## config.mk

```make
export PLATFORM = asap7
export DESIGN_NAME = fetch_flat
export DESIGN_NICKNAME = d
export VERILOG_FILES = /design/src/rtl/fetch_pkg.sv /design/src/rtl/fetch_if.sv /design/src/rtl/fetch_skid.sv /design/src/rtl/fetch.sv /design/src/flat_wrapper.sv
export SDC_FILE = /design/constraint.sdc
export NUM_CORES = 1
export LEC_CHECK = 0
export BUFFER_PORTS_ARGS = -buffer_cell BUFx2_ASAP7_75t_R
export CORE_MARGIN = 1
export CORE_UTILIZATION = 50
export CORNER = WC
export CTS_CLUSTER_DIAMETER = 10
export DETAILED_ROUTE_END_ITERATION = 10
export PLACE_DENSITY = 0.74
export SYNTH_ARGS = -nofsm -noshare
export SYNTH_HDL_FRONTEND = slang
export SYNTH_HIERARCHICAL = 1
export SYNTH_MINIMUM_KEEP_SIZE = 0
export SYNTH_SLANG_ARGS = --single-unit
```

## constraint.sdc

```tcl
# times in ps, capacitances in fF
create_clock -name clk -period 676 [get_ports clk]
set_input_delay 101.4 -clock clk [delete_from_list [all_inputs] [get_ports clk]]
set_output_delay 101.4 -clock clk [all_outputs]
set_load 2 [all_outputs]
```

## src/rtl/fetch_pkg.sv

```systemverilog
`default_nettype none
// ============================================================================
//  Module   : core (package)
//  Purpose  : Types and constants shared by the fetch stage, its skid buffer
//             and the decode-side stream interface.
//  Contents : RESET_ADDR_DEFAULT  default first PC after reset
//             fetch_t             {pc, ir} pair carried to decode
//             word_align()        clears the two byte-offset bits of a PC
//  Revision : 1.0  initial release
// ============================================================================
package core;

   localparam logic [31:0] RESET_ADDR_DEFAULT = 32'h0000_0000;

   // pc occupies the upper half so the packed value reads {pc, ir}.
   typedef struct packed {
      logic [31:0] pc;
      logic [31:0] ir;
   } fetch_t;

   function automatic logic [31:0] word_align(input logic [31:0] addr);
      return {addr[31:2], 2'b00};
   endfunction

endpackage
`default_nettype wire

```

## src/rtl/fetch_if.sv

```systemverilog
`default_nettype none
// ============================================================================
//  Module   : axis (interface)
//  Purpose  : Valid/ready stream carrying one fetch_t per handshake.
//  Signals  : tdata  [63:0] {pc, ir}
//             tvalid        producer has data
//             tready        consumer accepts data
//  Modports : master (producer), slave (consumer)
//  Revision : 1.0  initial release
// ============================================================================
interface axis;

   core::fetch_t tdata;
   logic         tvalid;
   logic         tready;

   modport master (output tdata, output tvalid, input tready);
   modport slave  (input tdata, input tvalid, output tready);

endinterface
`default_nettype wire

```

## src/rtl/fetch_skid.sv

```systemverilog
`default_nettype none
// ============================================================================
//  Module   : skid
//  Purpose  : One-entry skid buffer between the instruction memory return
//             path (which cannot stall) and the decode stream.
//  Ports    : clk, reset      clock, async active-high reset
//             i_flush         drop the held entry at the next edge
//             i_valid/i_data  returning instruction, valid this cycle only
//             i_ready         decode ready
//             o_valid/o_data  decode stream output
//             o_free_next     entry will be empty next cycle, so an issue
//                             made now can always be absorbed
//  Revision : 1.0  initial release
// ============================================================================
module skid
   import core::*;
(
   input  wire          clk,
   input  wire          reset,
   input  wire          i_flush,
   input  wire          i_valid,
   input  wire fetch_t  i_data,
   input  wire          i_ready,
   output logic         o_valid,
   output fetch_t       o_data,
   output logic         o_free_next
);

   logic   r_valid;
   fetch_t r_data;
   logic   w_load;
   logic   w_next_valid;

   // Held entry is always older than the returning word, so it goes first.
   assign o_valid = r_valid | i_valid;
   assign o_data  = r_valid ? r_data : i_data;

   // Returning word must be parked if it is not the one leaving this cycle.
   assign w_load       = i_valid & (r_valid | ~i_ready);
   assign w_next_valid = (r_valid & ~i_ready) | w_load;
   assign o_free_next  = ~w_next_valid;

   always_ff @(posedge clk or posedge reset) begin
      if (reset) begin
         r_valid <= 1'b0;
         r_data  <= '0;
      end else begin
         r_valid <= w_next_valid & ~i_flush;
         if (w_load) begin
            r_data <= i_data;
         end
      end
   end

endmodule
`default_nettype wire

```

## src/rtl/fetch.sv

```systemverilog
`default_nettype none
// ============================================================================
//  Module   : fetch
//  Purpose  : Instruction fetch stage. Owns the PC, issues word reads to the
//             instruction memory and streams {pc, ir} to decode, honouring
//             hazard bubbles, decode backpressure and execute redirects.
//  Ports    : clk, reset            clock, async active-high reset
//             bubble                hazard stall, blocks new fetches
//             redirect_valid/target jump or taken branch from execute
//             imem_en/addr          memory read strobe and byte address
//             imem_data             read data, one cycle after imem_en
//             decode                axis master, tdata = {pc, ir}
//  Revision : 1.0  initial release
// ============================================================================
module fetch
   import core::*;
#(
   parameter logic [31:0] RESET_ADDR = RESET_ADDR_DEFAULT
)(
   input  wire         clk,
   input  wire         reset,
   input  wire         bubble,
   input  wire         redirect_valid,
   input  wire  [31:0] redirect_target,
   output logic        imem_en,
   output logic [31:0] imem_addr,
   input  wire  [31:0] imem_data,
   axis.master         decode
);

   typedef enum logic [1:0] {
      ST_RUN   = 2'd0,
      ST_STALL = 2'd1,
      ST_FLUSH = 2'd2
   } state_t;

   state_t      r_state;
   logic [31:0] r_pc;
   logic        r_inflight_valid;
   logic [31:0] r_inflight_pc;

   fetch_t      w_ret;
   logic        w_slot_free;
   logic        w_issue;

   // A redirect this cycle or a flush cycle counts as a pending redirect.
   // Reset gates the strobe directly so it drops with the async reset.
   assign w_issue = ~reset & ~bubble & ~redirect_valid
                  & (r_state != ST_FLUSH) & w_slot_free;

   assign imem_en   = w_issue;
   assign imem_addr = r_pc;

   // The in-flight tag pairs the returning word with its fetch address.
   assign w_ret.pc = r_inflight_pc;
   assign w_ret.ir = imem_data;

   // A redirect clears both the in-flight tag and the skid entry, so the
   // flush cycle presents nothing to decode and stale data is ignored.
   skid u_skid (
      .clk         (clk),
      .reset       (reset),
      .i_flush     (redirect_valid),
      .i_valid     (r_inflight_valid),
      .i_data      (w_ret),
      .i_ready     (decode.tready),
      .o_valid     (decode.tvalid),
      .o_data      (decode.tdata),
      .o_free_next (w_slot_free)
   );

   always_ff @(posedge clk or posedge reset) begin
      if (reset) begin
         r_state          <= ST_RUN;
         r_pc             <= word_align(RESET_ADDR);
         r_inflight_valid <= 1'b0;
         r_inflight_pc    <= '0;
      end else begin
         r_inflight_valid <= w_issue;
         if (w_issue) begin
            r_inflight_pc <= r_pc;
         end

         if (redirect_valid) begin
            r_pc <= word_align(redirect_target);
         end else if (w_issue) begin
            r_pc <= r_pc + 32'd4;
         end

         // Redirect dominates from any state; otherwise the state tracks
         // whether this cycle was blocked by a bubble or a full output path.
         case (r_state)
            ST_RUN, ST_STALL, ST_FLUSH: begin
               if (redirect_valid) begin
                  r_state <= ST_FLUSH;
               end else if (bubble || !w_slot_free) begin
                  r_state <= ST_STALL;
               end else begin
                  r_state <= ST_RUN;
               end
            end
            default: r_state <= ST_RUN;
         endcase
      end
   end

endmodule
`default_nettype wire

```

## src/flat_wrapper.sv

```systemverilog
// flat-port wrapper written by rule: the top's interface ports become plain ports
module fetch_flat import core::*;
#(
   parameter logic [31:0] RESET_ADDR = RESET_ADDR_DEFAULT
)
  (clk, reset, bubble, redirect_valid, redirect_target, imem_en, imem_addr, imem_data, decode_tdata, decode_tvalid, decode_tready);
  axis decode_i ();
  input  wire clk;
  input  wire reset;
  input  wire bubble;
  input  wire redirect_valid;
  input  wire  [31:0] redirect_target;
  output logic imem_en;
  output logic [31:0] imem_addr;
  input  wire  [31:0] imem_data;
  output wire logic [$bits(decode_i.tdata)-1:0] decode_tdata;
  output wire logic [$bits(decode_i.tvalid)-1:0] decode_tvalid;
  input wire logic [$bits(decode_i.tready)-1:0] decode_tready;
  assign decode_tdata = decode_i.tdata;
  assign decode_tvalid = decode_i.tvalid;
  assign decode_i.tready = decode_tready;
  fetch #(.RESET_ADDR(RESET_ADDR)) u_core (.clk(clk), .reset(reset), .bubble(bubble), .redirect_valid(redirect_valid), .redirect_target(redirect_target), .imem_en(imem_en), .imem_addr(imem_addr), .imem_data(imem_data), .decode(decode_i));
endmodule
```

==> results of run 1 <==
-- cell families (layout without fill, tap and decap cells) --
| logic type | after synthesis | after routing | share of synthesized area [%] |
|---|---|---|---|
| XOR/XNOR | 2 | 2 | 0.305 |
| AO/OA/AOI/OAI | 330 | 330 | 30.3 |
| buffers and inverters | 263 | 411 | 13.7 |
| adder cells (fa/ha/maj) | 1 | 1 | 0.119 |
| other | 3 | 134 | 0.119 |
| AND/OR/NAND/NOR | 134 | 134 | 11.3 |
| flip-flops | 128 | 128 | 44.1 |
-- registers in the layout, indices dropped and copies added (netlist names) --
signal and cells:
u_core/r_state 2, u_core/r_inflight_valid 1, u_core/u_skid/r_valid 1, u_core/r_inflight_pc 30
u_core/u_skid/r_data 64, u_core/imem_addr 30
-- final cells by class --
| class | instances | area (µm²) | area share (%) |
|---|---|---|---|
| flip-flops and latches | 128 | 48.5 | 37.0 |
| multi-input cells | 467 | 46.2 | 35.2 |
| repair buffers | 177 | 13.1 | 9.97 |
| inverters | 202 | 8.92 | 6.80 |
| tie cells | 134 | 5.86 | 4.46 |
| clock buffers | 24 | 4.71 | 3.59 |
| well taps | 108 | 3.15 | 2.40 |
| clock inverters | 8 | 0.787 | 0.600 |
-- layer usage --
layer	track usage (%)	share of wire (%)	vias up	routed length, µm
M1	-	-	3193	-
M2	24.2	40	4379	921
M3	17.7	46	504	1060
M4	3.50	11	84	245
M5	2.30	2.7	0	61
M6	0	0	0	0
M7	0	0	-	0
-- worst paths after layout --
path                       slack (ps)                      from                  endpoint
hold reg to reg                    89  u_core/r_inflight_pc[15]  u_core/r_inflight_pc[15]
hold / removal                     10       redirect_target[10]      u_core/imem_addr[10]
setup / recovery                   31     u_core/u_skid/r_valid                   imem_en
min in group asynchronous          14                     reset      u_core/imem_addr[19]
max in group asynchronous         444                     reset  u_core/u_skid/r_data[22]
setup reg to reg                  118       u_core/imem_addr[2]      u_core/imem_addr[21]
-- metrics by stage --
stage          std cells  hold slack [ps]  cell area [µm²]
6_report            1248             10.5              131
5_1_grt             1248             3.23              131
4_1_cts             1248             7.30              131
3_5_place_dp        1216             85.4              126
3_3_place_gp        1216             85.0              126
2_1_floorplan        992             81.2              116
-- cells in the mapped netlist, drive strengths merged, types with 2 or more instances --
master,number
AO222,3
OR5,5
OR2,6
AND5,2
OR4,9
AND3,7
AOI21,4
BUF,61
NAND2,67
AO221,6
OA211,7
NOR2,14
XNOR2,2
AO32,14
INV,202
OR3,14
OAI21,9
TIEHI,2
DFFASRHQN,128
OA21,158
AO22,3
AND4,6
NOR3,3
AO21,123
-- power by group through the flow --
stage	Sequential (mW)	Clock, mW	Combinational [mW]
after global placement	0.239	0	0.214
after detailed placement	0.240	0	0.216
after floorplan	0.238	0	0.176
final	0.236	0.193	0.216
after global routing	0.238	0.201	0.228
after CTS	0.236	0.195	0.217
-- critical path, cell delays in order (launching register included) --
cell and delay (ps):
DFFASRHQNx1 129, MAJx2 69, OA211x2 74, NAND2x2 24, INVx2 63, BUFx2 58
-- placed cells by master (no fill, tap or decap), types with 2 or more instances in the layout --
cell / count
AO22x1: 3
OR4x1: 9
TIEHIx1: 128
AO221x1: 4
AO21x1: 122
OA21x2: 158
AND4x1: 6
BUFx10: 20
OA211x2: 7
OR3x1: 14
AND3x1: 7
BUFx3: 5
NOR3x1: 3
AND5x1: 2
OR5x1: 5
INVx1: 198
INVx3: 3
NAND2x1: 65
BUFx8: 3
AO222x2: 3
BUFx2: 170
OAI21x1: 9
AO32x1: 14
TIELOx1: 6
DFFASRHQNx1: 128
INVx2: 2
NOR2x1: 14
OR2x2: 6
AOI21x1: 4
INVx5: 5
NAND2x2: 2
AO221x2: 2
==> metrics.txt, run 1 <==
die area about 280 µm²; Core ar. between 200 and 250 µm²; Die Ht approximately 17 µm; fin nets 1196; CP startpoint kind flip-flop; FMAX between 1500 and 2000 MHz; # resized after CTS 0; MaxCap Viol Count 0; design internal power around 0.45 mW; crit-path max FO 29; Clk pwr share between 20% and 30%; Async S/R FF share, synth 100%; root buf cell BUFx4; final worst slack roughly 31 ps; grt total ovfl 0; setup TNS 0 ps; # setup viols final 0; CP Class reg -> out; Pwr Density 4910 nW/µm²; pin count of the biggest net entering global routing just under 100; final worst-path cycle share 95.4%; worst min path class in -> reg; WL/cell 1.83 µm; number of setup buffers added after CTS 0; max-slew violation count 0; fraction of layout cells with a size suffix above 1 approximately a third; library cells used by synthesis 38; total CTS buffers 17; Worst Hold Path Cells 2; syn avg cell area 0.128 µm²; clk slew on worst S/H paths about 22 ps; antenna viol nets, final 0; Fill cells ~1200; Layout area overhead 19.4%; RSZ-0062 raised after global routing false; die width roughly 17 µm; Clk Latency, worst-skew pair about 120 ps; Max H-tree Level 4; crit end category primary output; CTS tree built; clock sink total between 100 and 150; Sw Pwr 0.194 mW; Flop pwr share 36.6%; top cells by area, synth DFFASRHQNx1 (44%), OA21x2 (15%), AO21x1 (9.8%); crit path time final 645 ps; Req. time, crit path 575 ps; Yosys top cell area share around 44%; Power Total about 0.65 mW; Worst VDD drop 1410 µV; critical path arrival ~540 ps; final hold violation count 0; total wire length about 2.3 mm; num ports approximately 170; Clock Path Buffers 2; Net Sw Frac approximately 30%; R2R cell count 5; port bufs between 150 and 200; post-DP HPWL 1.60 mm; Via density around 6.5; first-pass GRT wire length about 3.6 mm; leakage between 1000 and 1500 nW; DR vias 8160; Initial Utilization 51.0%; vias in the first global route between 7000 and 8000; post-synthesis cell area approximately 110 µm²; DR iter-0 viols 213; Comb power frac 33.5%; Syn Inst Count 861; DRT Pass-1 Iters 4; Slew HR between 20% and 30%; area leader, netlist DFFASRHQNx1; YS warnings 34; gpl congestion roughly 0.52; worst slew pin tran roughly 240 ps; Clock Skew approximately 8.5 ps; # rows 54; cts hold-fix bufs 0; Synth Flop Type DFFASRHQNx1; #FFs+latches synth about 130; sequential area share after synthesis 44.1%; fin util around 60%; GRT Total Usage roughly a tenth; status finished clean; Post-Place Setup Slack approximately 130 ps; Ant. Diodes 0; DR DRC count 0
(Power assumes the default switching activity.)
==> run 2: changes to the inputs <==
CORE_UTILIZATION = 57   (was 50)
PLACE_DENSITY = 0.83   (was 0.74)
==> run 2 against run 1 <==
  * Final area down 0.33%
  * Sequential share of layout area up 0.12 points
  * Core utilization up 7.9 points
  * Combinational power about the same
  * Register-to-register slack worse by 4 ps
  * Largest power group unchanged
==> metrics.txt, run 2 (synthesized netlist as in run 1, its figures left out) <==
cts hold-fix bufs 0; total CTS buffers 17; setup TNS 0 ps; gpl congestion around 0.53; Layout area overhead 19.0%; Finished Layout Cells roughly 1200; first-pass GRT wire length between 3 and 4 mm; fin nets between 1000 and 1500; crit end category primary output; most common cell after layout, fill and taps aside INVx1; placed cell area ~130 µm²; RSZ-0062 raised after global routing false; WL/cell about 1.8 µm; wire length on M3 approximately 1.0 mm; antenna viol nets, final 0; Slew HR a little under a quarter; # rows a little over 50; DR iter-0 viols 320; number of setup buffers added after CTS 0; leakage between 1000 and 1500 nW; Reg with most FFs u_core/u_skid/r_data; Design Area, Final around 130 µm²; Via density about 6.7; WL M4 around 280 µm; Core ar. approximately 190 µm²; crit-path max FO 40; crit path time final between 600 and 700 ps; pin count of the biggest net entering global routing slightly below 70; Ant. Diodes 0; worst slew pin tran approximately 250 ps; final worst-path cycle share 95.9%; status finished clean; clock sink total ~130; DRT Pass-1 Iters 4; die width about 16 µm; total wire length around 2.2 mm; Clock Path Buffers 2; DR vias approximately 8300; Req. time, crit path 575 ps; # resized after CTS 0; most frequent cells in the layout INVx1 (198), BUFx2 (171), OA21x2 (158); CTS tree built; fraction of layout cells with a size suffix above 1 a little over a third; Die Ht 15.9 µm; port bufs approximately 160; GRT Total Usage between 10 and 15%; Clk Latency, worst-skew pair ~120 ps; # setup viols final 0; num ports roughly 170; post-DP HPWL 1.58 mm; Initial Utilization approximately 58%; Clock Skew around 7.6 ps; Largest register FFs between 60 and 70; Worst VDD drop 1910 µV; vias in the first global route about 7400; CP Class reg -> out; clk slew on worst S/H paths 22 ps; DRT M2 WL approximately 830 µm; die area about 250 µm²; worst min path class in -> async; Max H-tree Level 4; critical path arrival between 500 and 600 ps; final worst slack around 28 ps; max-slew violation count 0; final hold violation count 0; DR DRC count 0; FMAX ~1500 MHz; grt total ovfl 0; MaxCap Viol Count 0; CP startpoint kind flip-flop; Post-Place Setup Slack between 100 and 150 ps; Pwr Density 4850 nW/µm²; root buf cell BUFx4; placed cells between 1000 and 1500
## run 2: cell count changes in the layout (fill, tap and decap cells not counted)
cell    previous run  this run
BUFx10            20        19
BUFx2            170       171
BUFx3              5         6
INVx3              3         6
INVx4              1         2
INVx5              5         1
INVx6              1         0
## run 2: critical path, stage by stage, from the launching register on
cell and delay [ps]:
DFFASRHQNx1 92, INVx2 18, INVx1 24, MAJx2 58, OA211x2 69, NAND2x2 22, INVx2 65, BUFx2 65
## run 2: through the flow
stage	util (%)	power, mW	hold WS [ps]
floorplan	-	0.414	81.2
global placement	66.0	0.452	84.6
detailed placement	66.0	0.455	85.6
CTS	68.7	0.636	8.27
global route	68.7	0.656	5.07
finish	68.7	0.635	11.7
## run 2: where the power goes
group	leakage, nW	switching, mW	internal [mW]	total (mW)
clock	102	0.0697	0.112	0.182
sequential	324	0.0169	0.219	0.236
combinational	740	0.103	0.113	0.217
## run 2: metal layers
metal / global-route usage (%) / up-vias / part of all wire, %
M7: 0 / - / 0
M2: 25.9 / 4412 / 38
M6: 0 / 0 / 0
M3: 20.4 / 610 / 46
M5: 3.18 / 0 / 3.7
M1: - / 3195 / -
M4: 3.69 / 90 / 13
## run 2: worst paths after layout
| kind | start | to | slack [ps] | depth (start not counted) |
|---|---|---|---|---|
| worst max-delay path | u_core/r_inflight_valid | imem_en | 28 | 7 |
| worst min-delay path | reset | u_core/r_inflight_pc[15] | 12 | 2 |
| worst max register to register | u_core/r_inflight_valid | u_core/imem_addr[16] | 114 | 8 |
| worst min register to register | u_core/r_inflight_pc[11] | u_core/r_inflight_pc[11] | 86 | 1 |
| max in group asynchronous | reset | u_core/u_skid/r_data[22] | 437 | 3 |
| min in group clk | redirect_target[10] | u_core/imem_addr[10] | 13 | 2 |
## run 2: layout make-up
class                           count  area, µm²
Sequential cell                   128       48.5
Tie cell                          134       5.86
Fill cell                        1085       59.5
Tap cell                          102       2.97
Timing Repair Buffer              178       13.2
Multi-Input combinational cell    467       46.2
Inverter                          202       8.92
Clock inverter                      7      0.569
Clock buffer                       24       4.58
